**src/rtl/reversi_move_sequencer.sv**
```systemverilog
// Purpose: validates one Reversi move against a 64-cell board and applies the flips and placement.
// Latency: 2 cycles for an occupied target, otherwise 1 + per-direction walk/flip cycles + place + done.
// Backpressure: none; go is only honoured in IDLE and ignored while busy, board reads are same-cycle.
module reversi_move_sequencer (
  input  logic       clk,
  input  logic       resetn,
  input  logic       go,
  input  logic [2:0] x,
  input  logic [2:0] y,
  input  logic       set_black,
  output logic [5:0] rd_addr,
  input  logic [1:0] rd_data,
  output logic       wr_en,
  output logic [5:0] wr_addr,
  output logic [1:0] wr_data,
  output logic       busy,
  output logic       done,
  output logic       legal,
  output logic [4:0] flip_cnt
);

  typedef enum logic [2:0] {
    S_IDLE, S_CHECK, S_DIR_INIT, S_SCAN, S_FLIP, S_NEXT_DIR, S_PLACE, S_DONE
  } state_t;

  localparam logic [1:0] CELL_BLACK = 2'd2;
  localparam logic [1:0] CELL_WHITE = 2'd3;

  state_t            state_q, state_d;
  logic [2:0]        tx_q, tx_d;
  logic [2:0]        ty_q, ty_d;
  logic              black_q, black_d;
  logic [2:0]        dir_q, dir_d;
  logic signed [3:0] wx_q, wx_d;
  logic signed [3:0] wy_q, wy_d;
  logic [2:0]        run_q, run_d;
  logic [2:0]        k_q, k_d;
  logic [4:0]        cnt_q, cnt_d;
  logic              legal_q, legal_d;

  logic signed [3:0] dx, dy;
  logic signed [3:0] tx_s, ty_s;
  logic [1:0]        own_col, opp_col;
  logic              walk_out;

  // Unit step for the current direction, clockwise from north (dy=-1 is north).
  always_comb begin
    dx = 4'sd0;
    dy = 4'sd0;
    case (dir_q)
      3'd0: begin dx =  4'sd0; dy = -4'sd1; end
      3'd1: begin dx =  4'sd1; dy = -4'sd1; end
      3'd2: begin dx =  4'sd1; dy =  4'sd0; end
      3'd3: begin dx =  4'sd1; dy =  4'sd1; end
      3'd4: begin dx =  4'sd0; dy =  4'sd1; end
      3'd5: begin dx = -4'sd1; dy =  4'sd1; end
      3'd6: begin dx = -4'sd1; dy =  4'sd0; end
      default: begin dx = -4'sd1; dy = -4'sd1; end
    endcase
  end

  // Colour decode and board-edge detect; walk stays within -1..8, so bit 3 flags off-board.
  always_comb begin
    own_col  = black_q ? CELL_BLACK : CELL_WHITE;
    opp_col  = black_q ? CELL_WHITE : CELL_BLACK;
    tx_s     = $signed({1'b0, tx_q});
    ty_s     = $signed({1'b0, ty_q});
    walk_out = wx_q[3] | wy_q[3];
  end

  // Next-state, datapath updates and board port drive.
  always_comb begin
    state_d = state_q;
    tx_d    = tx_q;
    ty_d    = ty_q;
    black_d = black_q;
    dir_d   = dir_q;
    wx_d    = wx_q;
    wy_d    = wy_q;
    run_d   = run_q;
    k_d     = k_q;
    cnt_d   = cnt_q;
    legal_d = legal_q;
    rd_addr = 6'd0;
    wr_en   = 1'b0;
    wr_addr = 6'd0;
    wr_data = 2'd0;
    case (state_q)
      S_IDLE: begin
        if (go) begin
          tx_d    = x;
          ty_d    = y;
          black_d = set_black;
          cnt_d   = 5'd0;
          legal_d = 1'b0;
          state_d = S_CHECK;
        end
      end
      S_CHECK: begin
        rd_addr = {ty_q, tx_q};
        // Codes 2 and 3 are discs; 0 and 1 are free cells.
        if (rd_data[1]) begin
          legal_d = 1'b0;
          state_d = S_DONE;
        end else begin
          dir_d   = 3'd0;
          state_d = S_DIR_INIT;
        end
      end
      S_DIR_INIT: begin
        wx_d    = tx_s + dx;
        wy_d    = ty_s + dy;
        run_d   = 3'd0;
        state_d = S_SCAN;
      end
      S_SCAN: begin
        rd_addr = {wy_q[2:0], wx_q[2:0]};
        if (walk_out) begin
          state_d = S_NEXT_DIR;
        end else if (rd_data == opp_col) begin
          run_d = run_q + 3'd1;
          wx_d  = wx_q + dx;
          wy_d  = wy_q + dy;
        end else if (rd_data == own_col) begin
          if (run_q == 3'd0) begin
            state_d = S_NEXT_DIR;
          end else begin
            // Rewind to the first bracketed disc and flip outward.
            wx_d    = tx_s + dx;
            wy_d    = ty_s + dy;
            k_d     = 3'd1;
            state_d = S_FLIP;
          end
        end else begin
          state_d = S_NEXT_DIR;
        end
      end
      S_FLIP: begin
        wr_en   = 1'b1;
        wr_addr = {wy_q[2:0], wx_q[2:0]};
        wr_data = own_col;
        if (k_q == run_q) begin
          cnt_d   = cnt_q + 5'(run_q);
          state_d = S_NEXT_DIR;
        end else begin
          wx_d = wx_q + dx;
          wy_d = wy_q + dy;
          k_d  = k_q + 3'd1;
        end
      end
      S_NEXT_DIR: begin
        if (dir_q == 3'd7) begin
          if (cnt_q != 5'd0) begin
            state_d = S_PLACE;
          end else begin
            legal_d = 1'b0;
            state_d = S_DONE;
          end
        end else begin
          dir_d   = dir_q + 3'd1;
          state_d = S_DIR_INIT;
        end
      end
      S_PLACE: begin
        wr_en   = 1'b1;
        wr_addr = {ty_q, tx_q};
        wr_data = own_col;
        legal_d = 1'b1;
        state_d = S_DONE;
      end
      S_DONE: begin
        state_d = S_IDLE;
      end
      default: begin
        state_d = S_IDLE;
      end
    endcase
  end

  // State and datapath registers; reset drops any move in progress.
  always_ff @(posedge clk or negedge resetn) begin
    if (!resetn) begin
      state_q <= S_IDLE;
      tx_q    <= 3'd0;
      ty_q    <= 3'd0;
      black_q <= 1'b0;
      dir_q   <= 3'd0;
      wx_q    <= 4'sd0;
      wy_q    <= 4'sd0;
      run_q   <= 3'd0;
      k_q     <= 3'd0;
      cnt_q   <= 5'd0;
      legal_q <= 1'b0;
    end else begin
      state_q <= state_d;
      tx_q    <= tx_d;
      ty_q    <= ty_d;
      black_q <= black_d;
      dir_q   <= dir_d;
      wx_q    <= wx_d;
      wy_q    <= wy_d;
      run_q   <= run_d;
      k_q     <= k_d;
      cnt_q   <= cnt_d;
      legal_q <= legal_d;
    end
  end

  // Status outputs; legal and flip_cnt hold their last result outside DONE.
  always_comb begin
    busy     = (state_q != S_IDLE);
    done     = (state_q == S_DONE);
    legal    = legal_q;
    flip_cnt = cnt_q;
  end

endmodule

```
**config.mk**
```make
export PLATFORM = ihp-sg13g2
export DESIGN_NAME = reversi_move_sequencer
export DESIGN_NICKNAME = d
export VERILOG_FILES = /design/src/rtl/reversi_move_sequencer.sv
export SDC_FILE = /design/constraint.sdc
export NUM_CORES = 1
export LEC_CHECK = 0
export BUFFER_PORTS_ARGS = -buffer_cell sg13g2_buf_2
export CORE_MARGIN = 20
export CORE_UTILIZATION = 40
export DETAILED_ROUTE_END_ITERATION = 10
export SYNTH_ARGS = -nofsm -noshare
export SYNTH_HDL_FRONTEND = slang
export SYNTH_SLANG_ARGS = --single-unit
```
**constraint.sdc**
```tcl
create_clock -name clk -period 1.9 [get_ports clk]
set_input_delay 0.19 -clock clk [delete_from_list [all_inputs] [get_ports clk]]
set_output_delay 0.19 -clock clk [all_outputs]
set_load 0.01 [all_outputs]
```
**Word-level counts from Yosys, hierarchy flattened**

Index checks and enable logic that the tools add are counted.

- Output and inout bits: 23
- Input bits: 12
- Bits in registers: 33
- Word-level logic and storage cells: 127

- Reduce and logical (&&, ||, !) cells: 24
- Bitwise gates (word level): 1
- Mux-type cells: 50
- Eq/ne operators: 33
- $add $sub $neg: 8

Operators by type and width:

| operator | count |
|---|---|
| $mux 3 | 16 |
| $mux 4 | 10 |
| $ne 2x2->1 const B | 13 |
| $eq 3x3->1 const B | 8 |
| $pmux 3 s8 | 1 |
| $pmux 4 s3 | 2 |
| $pmux 6 s2 | 2 |
| $pmux 3 s2 | 3 |
| $add 4x4->4 | 4 |
| $pmux 4 s2 | 2 |
| $eq 3x2->1 const B | 4 |
| $reduce_and 3->1 | 4 |
| $mux 5 | 2 |
| $pmux 5 s2 | 1 |
| $reduce_and 5->1 | 2 |
| $add 3x1->3 const B | 3 |
| $logic_not 3->1 | 3 |
| $mux 1 | 9 |
| $ne 3x3->1 const B | 3 |
| $reduce_bool 2->1 | 4 |
| $eq 3x1->1 const B | 2 |
| $reduce_and 6->1 | 1 |
| $reduce_bool 3->1 | 2 |
| $reduce_or 2->1 | 3 |
| other kinds (10) | 12 |

**Longest topological paths before layout**

Gate-level depths: netlist (run 1).

- Depth in word-level cells: 9
- Gate-level depth with buffers: 10
- Depth with buffers taken out: 7

**Worst setup path before layout (run 1)**

OpenSTA, ideal clock, no wires.

- Kind: register to register
- From: register state_q[0]
- To: register wy_q[2]
- Cell stages (with the launch flop): 11
- Path buffers: 3
- Data arrival time: 1.023 ns
- Library setup time: 0.125 ns
- Required time: 1.775 ns
- Path slack: 0.751 ns
- Clock period less this slack: 1.149 ns
- Cells stage by stage: dfrbpq_1 -> nand2b_1 -> buf_4 -> inv_1 -> nand2_1 -> o21ai_1 -> buf_2 -> buf_2 -> nand3_1 -> o21ai_1 -> a22oi_1

- Longest elaborated chain between the ends: 3
- Elaborated cells on any way between the ends: 10
- Those cells by class: 7 x eq/ne; 1 x mux; 2 x reduce/logical

RTL lines:

| element | RTL line | RTL |
|---|---|---|
| start: declaration | 29 | `state_t state_q, state_d;` |
| start signal: assignment | 195 | `state_q <= state_d;` |
| $eq 3x2->1 or $eq 3x3->1 (tied branches) | 88 | `case (state_q)` |
| $ne 3x3->1 (no line) (tied with other cells) | n/a |  |
| $reduce_and 5->1 (no line) | n/a |  |
| end signal: assignment | 201 | `wy_q <= wy_d;` |
| end: declaration | 35 | `logic signed [3:0] wy_q, wy_d;` |

Several ways; a longest one is shown, not always the timed one.
A chain may end at the register's enable or synchronous reset.

**Final worst setup path (run 1)**

- From: register state_q[2]
- To: register wy_q[3]

Same word-level chain as after synthesis.

==> results of run 1 <==
==> cells in the final DEF (no fill, tap or decap) <==
master / instances
buf_1: 26
and4_1: 1
nand2b_1: 9
or2_1: 4
xor2_1: 4
a221oi_1: 1
buf_4: 9
nand4_1: 7
mux2_1: 12
inv_1: 25
or3_1: 2
a21o_1: 3
nand3_1: 13
dfrbpq_1: 33
a21oi_1: 43
nor2_1: 19
nor3_2: 1
or4_1: 1
nor2b_1: 2
nand3b_1: 6
nand2_1: 54
o21ai_1: 35
nor3_1: 8
inv_2: 1
nor4_1: 1
a22oi_1: 10
buf_2: 34
and2_1: 6
and3_1: 2
xnor2_1: 10
nor2_2: 2
a21oi_2: 1
==> path summary, 6_finish.rpt <==
| check | cells past startpoint | to | slack [ns] |
|---|---|---|---|
| worst max register to register | 8 | wy_q[3]$_DFFE_PN0P_ | 0.34 |
| worst max-delay path | 8 | wy_q[3]$_DFFE_PN0P_ | 0.34 |
| min in group asynchronous | 1 | dir_q[0]$_DFFE_PN0P_ | 0.20 |
| worst min register to register | 1 | k_q[2]$_DFFE_PN0P_ | 0.31 |
| worst min-delay path | 2 | ty_q[0]$_DFFE_PN0P_ | 0.15 |
| max in group asynchronous | 3 | ty_q[1]$_DFFE_PN0P_ | 1.20 |
==> power groups by stage <==
stage / logic, mW / clock network (mW) / registers [mW]
after floorplan: 1.33 / 0 / 1.49
after CTS: 1.67 / 0.372 / 1.59
after global placement: 1.65 / 0 / 1.59
final: 1.68 / 0.363 / 1.59
after global routing: 1.86 / 0.402 / 1.63
after detailed placement: 1.66 / 0 / 1.60
==> kinds of logic (layout without fill, tap and decap cells) <==
group | after synthesis | count (layout) | synth area share (%)
simple gates | 138 | 138 | 26.93
compound gates | 93 | 93 | 19.95
buf+inv | 38 | 95 | 7.091
flops | 33 | 33 | 36.52
xor+xnor | 14 | 14 | 4.591
mux | 12 | 12 | 4.918
==> flip-flops by register name, summed over array words and instances (netlist names), 3 cells and up <==
name      cells
dir_q         3
state_q       3
k_q           3
run_q         3
wx_q          4
tx_q          3
wy_q          4
flip_cnt      5
ty_q          3
==> metal layers <==
metal	GRT usage, %	vias to the layer above	wire length, um
Metal5	0	-	0
Metal4	0	0	171
Metal3	10.17	46	4371
Metal2	14.41	1121	4735
Metal1	-	1266	-
==> metrics by stage <==
stage / cells / hold WS (ns) / total power [mW]
3_5_place_dp: 369 / 0.3036 / 3.258
5_1_grt: 385 / 0.1235 / 3.887
4_1_cts: 385 / 0.1346 / 3.635
3_3_place_gp: 369 / 0.3007 / 3.242
2_1_floorplan: 328 / 0.2807 / 2.827
6_report: 385 / 0.1502 / 3.642
==> critical path, cell delays in order (launching register included) <==
cell	delay, ns
dfrbpq_1	0.21
buf_1	0.15
inv_2	0.11
nand3_1	0.16
o21ai_1	0.34
buf_1	0.22
nand2_1	0.07
and2_1	0.08
o21ai_1	0.08
==> final cells by class <==
cell class / instances / area (sq um)
Inverter: 19 / 105.2
Clock buffer: 9 / 130.6
Clock inverter: 7 / 38.10
Fill cell: 665 / 5795
Multi-Input combinational cell: 257 / 2497
Timing Repair Buffer: 60 / 497.1
Sequential cell: 33 / 1617
==> summary.md, run 1 <==
| Metric | Value |
|---|---|
| Clock root cell | buf_4 |
| Logic pwr share | between 40% and 50% |
| Final WL | about 9 mm |
| Maximum vdd drop | roughly 10000 uV |
| PwrDens | 745.6 nW/um^2 |
| All-Layer GR Usage | ~6% |
| Yosys reg bits | 33 |
| Area delta synth->final | 10.33% |
| Sequential share of the synthesized area | 36.52% |
| # Taps | 0 |
| Least-Margin Pin Slew | 0.3542 ns |
| WP data required | ~2 ns |
| Post-layout util | between 40% and 50% |
| Final Hold Viols | 0 |
| Clock power frac | 10.0% |
| Cells after synthesis | around 330 |
| Final clock period utilization by the worst path | 81.89% |
| Layout Nets | between 300 and 400 |
| Synthesized area | 4427 sq um |
| CTS Hold Bufs | 0 |
| Max Slew Vio Count | 0 |
| Skew final | a little under 0.008 ns |
| Power Internal | approximately 2.2 mW |
| Psw | about 1.4 mW |
| Antenna cells | 0 |
| Largest area contributor in the netlist | dfrbpq_1 |
| Synth top area share | around 37% |
| CTS HTree Levels | 3 |
| Fmax | 642.7 MHz |
| Port buffer count | 34 |
| # setup viols final | 0 |
| CTS tree | built |
| Sequential Power Share | 43.8% |
| DR vias | 2433 |
| Top_reg_cell synth | dfrbpq_1 |
| Clock Latency Late Sink | approximately 0.23 ns |
| Initial antenna violation count | 0 |
| Number of max-fanout violations in the final report | 0 |
| Post-DP HPWL | about 7.2 mm |
| Leak | around 380 nW |
| Crit path from | state_q[2]$_DFFE_PN0P_ |
| Critical Path Sink Type | register |
| Die Ht | approximately 150 um |
| Crit path time final | 1.556 ns |
| Die X | about 150 um |
| Design area | approximately 4900 sq um |
| Total gr overflow | 0 |
| Outcome | completed |
| Max-cap violations | 0 |
| Yosys warning total | 1 |
| Synth top cells by count | nand2_1, a21oi_1, o21ai_1, dfrbpq_1, nor2_1 |
| Core ar. | around 11000 sq um |
| Post-CTS Resized | 0 |
| Max FO, Critical Path | 8 |
| Clock-pin slew on the worst setup and hold paths | approximately 0.050 ns |
| Crit path kind | reg2reg |
| CP Launch Type | register |
| Count leader, synth | nand2_1 |
| Number of remaining DRC errors | 0 |
| Syn_area_per_cell | roughly 13 sq um |
| DR WL/cell | 24.10 um |
| Fraction of layout cells with a size suffix above 1 | roughly an eighth |
| Total Die Area | 21080 sq um |
| Pin count of the biggest net entering global routing | 9 |
| Vias in the first global route | about 2400 |
| Setup tns final | 0 ns |
| Hold Crit Start | y[0] |
| Placement Setup Slack | about 0.40 ns |
| Slew margin rel. | between 80 and 90% |
| Switching share of power | about two fifths |
| Final Worst Setup Slack | approximately 0.34 ns |
| Drt first pass iters | 4 |
| Arrival time worst endpoint | around 1.7 ns |
| First-pass GRT wire length | 14.64 mm |
| I/O pin cnt | 35 |
| Synth top area cells | dfrbpq_1, nand2_1, a21oi_1, o21ai_1, mux2_1 |
| Via-to-Cell Ratio | approximately 6.3 |
| Initial Utilization | between 40% and 50% |
| Cell Rows | 27 |
| Mapped Nets | 340 |
| DRT antenna net count | 0 |
| Final GP Congestion | about 0.51 |
| TritonCTS Sinks | 33 |
| Placed inst area | 4716 sq um |
| Setup bufs post-CTS | 0 |
| Worst min-delay path class | in2reg |
| RR Startpoint | state_q[2]$_DFFE_PN0P_ |
| Unrepaired setup endpoints after global routing | no |
| Detailed Route Iter0 Violations | about 140 |
| Synth cell types | 33 |
| CTS Buffer Depth | 2 |
| Total CTS buffers | 9 |
Note: power is estimated with default switching activity, not from simulation.
==> run 2, diff against run 1 <==
clock period = 1.5 ns   (was 1.9 ns; I/O delays follow)
==> run 2 against run 1 <==
  * Critical path depth fell by 1
  * Clock skew fell by 0.0016 ns
  * Critical path type unchanged
  * Final cell count rose by 2.1%
==> summary.md, run 2 (synthesized netlist as in run 1, its figures left out) <==
| Metric | Value |
|---|---|
| Max reg flops | 5 |
| Maximum vdd drop | 9460 uV |
| Cell Rows | 27 |
| Port buffer count | 34 |
| Vias in the first global route | between 2000 and 2500 |
| Number of max-fanout violations in the final report | 0 |
| Pin count of the biggest net entering global routing | 9 |
| Sequential Power Share | between 40% and 50% |
| CTS Hold Bufs | 0 |
| Layout Nets | 400 |
| Placement Setup Slack | roughly 0.12 ns |
| Max layer used | Metal5 |
| DRT antenna net count | 0 |
| Final Hold Viols | 0 |
| Most common cell after layout, fill and taps aside | nand2_1 |
| Crit path time final | 1.400 ns |
| DR vias | between 2000 and 2500 |
| Total CTS buffers | 9 |
| Post-CTS Resized | 0 |
| Clock-pin slew on the worst setup and hold paths | around 0.04 ns |
| Die X | 145.2 um |
| Crit path kind | reg2reg |
| PwrDens | between 900 and 1000 nW/um^2 |
| All-Layer GR Usage | 6.358% |
| Metal2 WL | 4.671 mm |
| Clock root cell | buf_4 |
| Initial Utilization | about two fifths |
| # setup viols final | 0 |
| Slew margin rel. | around 88% |
| Psw | roughly 1.8 mW |
| Final WL | approximately 9.6 mm |
| CTS tree | built |
| Setup bufs post-CTS | 0 |
| Max FO, Critical Path | 7 |
| Power Internal | 2.836 mW |
| Least-Margin Pin Slew | roughly 0.30 ns |
| Final Worst Setup Slack | approximately 0.10 ns |
| Final clock period utilization by the worst path | ~93% |
| Antenna cells | 0 |
| Skew final | 0.006097 ns |
| Die Ht | ~150 um |
| Fraction of layout cells with a size suffix above 1 | 12.98% |
| Routed wl Metal3 | about 4.5 mm |
| Initial antenna violation count | 0 |
| Leak | 373.2 nW |
| Total gr overflow | 0 |
| # Taps | 0 |
| Max Slew Vio Count | 0 |
| Arrival time worst endpoint | roughly 1.5 ns |
| First-pass GRT wire length | ~15 mm |
| Area delta synth->final | 11.84% |
| Number of remaining DRC errors | 0 |
| Fmax | approximately 710 MHz |
| Logic pwr share | between 40% and 50% |
| Clock Latency Late Sink | roughly 0.22 ns |
| TritonCTS Sinks | 33 |
| Via-to-Cell Ratio | approximately 6.3 |
| Post-layout util | roughly 46% |
| Switching share of power | approximately two fifths |
| Detailed Route Iter0 Violations | between 150 and 200 |
| Core ar. | about 11000 sq um |
| CTS Buffer Depth | 2 |
| Unrepaired setup endpoints after global routing | no |
| Outcome | completed |
| Setup tns final | 0 ns |
| CTS HTree Levels | 3 |
| Final GP Congestion | between 0.5 and 0.6 |
| I/O pin cnt | 35 |
| Fill count | 678 |
| Drt first pass iters | 4 |
| Critical Path Sink Type | register |
| CP Launch Type | register |
| Max-cap violations | 0 |
| Post-DP HPWL | ~7.5 mm |
| Power Total | approximately 4.7 mW |
| Worst min-delay path class | in2reg |
| Routed wl Metal4 | 360 um |
| Clock power frac | roughly 9.8% |
| WP data required | approximately 1.6 ns |
| DR WL/cell | 24.40 um |
| Commonest cells after routing, fill and taps aside | nand2_1, a21oi_1, buf_2, o21ai_1, dfrbpq_1 |
| Total Die Area | between 20000 and 25000 sq um |
[run 2: cell count changes in the layout (fill, tap and decap cells not counted)]
cell,before,now
buf_1,26,32
buf_2,34,36
nand2b_1,9,8
nand2b_2,0,1
[run 2: cell type report]
cell class	count	area (sq um)	share of cell area [%]
timing repair buffer	68	558.8	11.29
clock buffer	9	130.6	2.638
sequential	33	1617	32.65
inverter	19	105.2	2.125
clock inverter	7	38.10	0.7695
multi-input combinational	257	2502	50.53
[run 2: worst max-delay path, cell delays in order (launching register included)]
cell	delay (ns)
dfrbpq_1	0.26
inv_1	0.14
nor3_2	0.24
and3_1	0.22
nor2_2	0.10
buf_1	0.14
and2_1	0.10
o21ai_1	0.07
[run 2: through the flow]
step | cells | area, sq um | hold WS, ns
2_1_floorplan | 328 | 4427 | 0.2470
3_3_place_gp | 377 | 4776 | 0.3090
3_5_place_dp | 377 | 4776 | 0.3023
4_1_cts | 393 | 4944 | 0.1052
5_1_grt | 393 | 4952 | 0.09382
6_report | 393 | 4952 | 0.1174
[run 2: power groups by stage]
stage | Clock, mW | Combinational (mW) | Sequential (mW)
finish | 0.459 | 2.18 | 2.02
global route | 0.512 | 2.43 | 2.08
detailed placement | 0 | 2.15 | 2.04
global placement | 0 | 2.13 | 2.02
floorplan | 0 | 1.69 | 1.89
CTS | 0.473 | 2.17 | 2.03
[run 2: metal layers]
layer   up-vias  global-route usage, %
Metal1     1286                      -
Metal2     1134                  15.70
Metal3       54                  10.35
Metal4        7                      0
Metal5        -                      0
[run 2: final timing paths]
kind	startpoint	to	slack, ns	cells past startpoint
min reg2reg	k_q[2]$_DFFE_PN0P_	k_q[2]$_DFFE_PN0P_	0.31	1
max	state_q[1]$_DFFE_PN0P_	wy_q[3]$_DFFE_PN0P_	0.10	7
min in group asynchronous	resetn	dir_q[0]$_DFFE_PN0P_	0.18	1
min	y[0]	ty_q[0]$_DFFE_PN0P_	0.12	2
max in group asynchronous	resetn	wx_q[0]$_DFFE_PN0P_	1.01	2
max reg2reg	state_q[1]$_DFFE_PN0P_	wy_q[3]$_DFFE_PN0P_	0.10	7
==> run 3, diff against run 2 <==
RECOVER_POWER = 25   (was not set)
==> run 3 against run 2 <==
  * Critical path depth stayed put
  * Sequential share of layout area barely moved
  * First-iteration DRC count is the same
  * Via count is essentially flat
  * Global-route usage unchanged
  * Highest routed layer unchanged
  * Register-to-register slack is essentially flat
  * Die area unchanged
  * Combinational power about the same
==> summary.md, run 3 (synthesized netlist as in run 1, its figures left out) <==
| Metric | Value |
|---|---|
| Outcome | completed |
| Power Total | roughly 4.7 mW |
| Logic pwr share | around 47% |
| Least-Margin Pin Slew | a little over 0.3 ns |
| Max FO, Critical Path | 7 |
| CTS Buffer Depth | 2 |
| Worst min-delay path class | in2reg |
| DRT antenna net count | 0 |
| Skew final | about 0.0061 ns |
| Post-CTS Resized | 0 |
| Core ar. | approximately 11000 sq um |
| # Taps | 0 |
| CP max stage delay | approximately 0.26 ns |
| Crit path time final | ~1.4 ns |
| Max reg flops | 5 |
| Final WL | 9.592 mm |
| CP Launch Type | register |
| Unrepaired setup endpoints after global routing | no |
| Crit-path cells | inv_1, nor3_2, and3_1, nor2_2, buf_1, and2_1, o21ai_1 |
| Area delta synth->final | 11.80% |
| FF/Latch Area | approximately 1600 sq um |
| Cell Rows | 27 |
| CP bufs+invs | 2 |
| DR vias | 2482 |
| Setup tns final | 0 ns |
| Most common cell after layout, fill and taps aside | nand2_1 |
| Antenna cells | 0 |
| Die Ht | roughly 150 um |
| Vias in the first global route | 2483 |
| Total CTS buffers | 9 |
| Sequential Power Share | 43.4% |
| First-pass GRT wire length | ~15 mm |
| CTS tree | built |
| PwrDens | 942.5 nW/um^2 |
| Fraction of layout cells with a size suffix above 1 | between 10% and 20% |
| DR WL/cell | between 20 and 25 um |
| Max Slew Vio Count | 0 |
| Psw | between 1.5 and 2 mW |
| Fill count | slightly below 700 |
| All-Layer GR Usage | about 6.4% |
| Commonest cells after routing, fill and taps aside | nand2_1, a21oi_1, o21ai_1, buf_2 |
| Initial Utilization | between 40 and 50% |
| Layout Nets | 400 |
| Die X | between 100 and 150 um |
| Total gr overflow | 0 |
| Critical Path Sink Type | register |
| Setup bufs post-CTS | 0 |
| Switching share of power | approximately 40% |
| CTS HTree Levels | 3 |
| Maximum vdd drop | approximately 9500 uV |
| Crit path kind | reg2reg |
| Drt first pass iters | 4 |
| Final clock period utilization by the worst path | between 90% and 100% |
| Final Hold Viols | 0 |
| Port buffer count | 34 |
| Clock power frac | ~10% |
| Arrival time worst endpoint | about 1.5 ns |
| Max-cap violations | 0 |
| Number of max-fanout violations in the final report | 0 |
| # setup viols final | 0 |
| Final GP Congestion | approximately 0.52 |
| Area of the multi-input gates | between 2000 and 3000 sq um |
| Power Internal | 2.836 mW |
| I/O pin cnt | 35 |
| Clock root cell | buf_4 |
| Total Die Area | between 20000 and 25000 sq um |
| Clock Latency Late Sink | between 0.2 and 0.25 ns |
| Detailed Route Iter0 Violations | around 150 |
| Initial antenna violation count | 0 |
| Post-DP HPWL | between 7 and 8 mm |
| Via-to-Cell Ratio | between 6 and 7 |
| TritonCTS Sinks | 33 |
| Crit-path leading delay family | simple AND/OR/NAND/NOR gates |
| CP max-delay cell | dfrbpq_1 |
| Pin count of the biggest net entering global routing | 9 |
| CTS Hold Bufs | 0 |
| Fmax | 713.5 MHz |
| WP data required | ~1.6 ns |
| Clock-pin slew on the worst setup and hold paths | roughly 0.04 ns |
| Leak | around 370 nW |
| Slew margin rel. | ~90% |
| Number of remaining DRC errors | 0 |
## run 3: cell count changes in the layout (fill, tap and decap cells not counted)
cell and delta:
buf_1 +1, buf_2 -1
## run 3: layout make-up
class	count	share of cell area [%]
inverter	19	2.126
multi-input combinational	257	50.55
clock inverter	7	0.7698
sequential	33	32.66
clock buffer	9	2.639
timing repair buffer	68	11.25
## run 3: path summary, 6_finish.rpt
check / from / end / slack (ns) / depth (start not counted)
setup / recovery: state_q[1]$_DFFE_PN0P_ / wy_q[3]$_DFFE_PN0P_ / 0.1 / 7
min in group asynchronous: resetn / dir_q[0]$_DFFE_PN0P_ / 0.28 / 1
max in group asynchronous: resetn / wx_q[0]$_DFFE_PN0P_ / 0.92 / 2
setup reg to reg: state_q[1]$_DFFE_PN0P_ / wy_q[3]$_DFFE_PN0P_ / 0.1 / 7
hold / removal: y[0] / ty_q[0]$_DFFE_PN0P_ / 0.12 / 2
hold reg to reg: k_q[2]$_DFFE_PN0P_ / k_q[2]$_DFFE_PN0P_ / 0.31 / 1
## run 3: metal layers
metal | vias to the layer above | wire, um | global-route usage, % | share of wire (%)
Metal3 | 54 | 4470 | 10.35 | 47
Metal1 | 1286 | - | - | -
Metal4 | 7 | 361 | 0 | 3.8
Metal2 | 1135 | 4674 | 15.70 | 49
Metal5 | - | 86 | 0 | 0.90
## run 3: through the flow
step / util, % / std cells / cell area (sq um) / hold WS, ns / worst slack, ns
6_report: 46.35 / 393 / 4950 / 0.1175 / 0.09855
4_1_cts: 46.30 / 393 / 4944 / 0.1052 / 0.08871
3_3_place_gp: 44.72 / 377 / 4776 / 0.3090 / 0.1555
5_1_grt: 46.35 / 393 / 4950 / 0.09382 / 0.007302
3_5_place_dp: 44.72 / 377 / 4776 / 0.3023 / 0.1156
2_1_floorplan: - / 328 / 4427 / 0.2470 / 0.3515
## run 3: worst reg2reg max path, delay by kind of cell (launching register included)
family / cells / stage delay (ns)
AND/OR/NAND/NOR: 4 / 0.66
flip-flops: 1 / 0.26
AO/OA/AOI/OAI: 1 / 0.07
buffers and inverters: 2 / 0.28
## run 3: power by group through the flow
stage	registers (mW)	logic, mW	clock network [mW]
global route	2.08	2.43	0.512
global placement	2.02	2.13	0
finish	2.02	2.18	0.459
detailed placement	2.04	2.15	0
floorplan	1.89	1.69	0
CTS	2.03	2.17	0.473
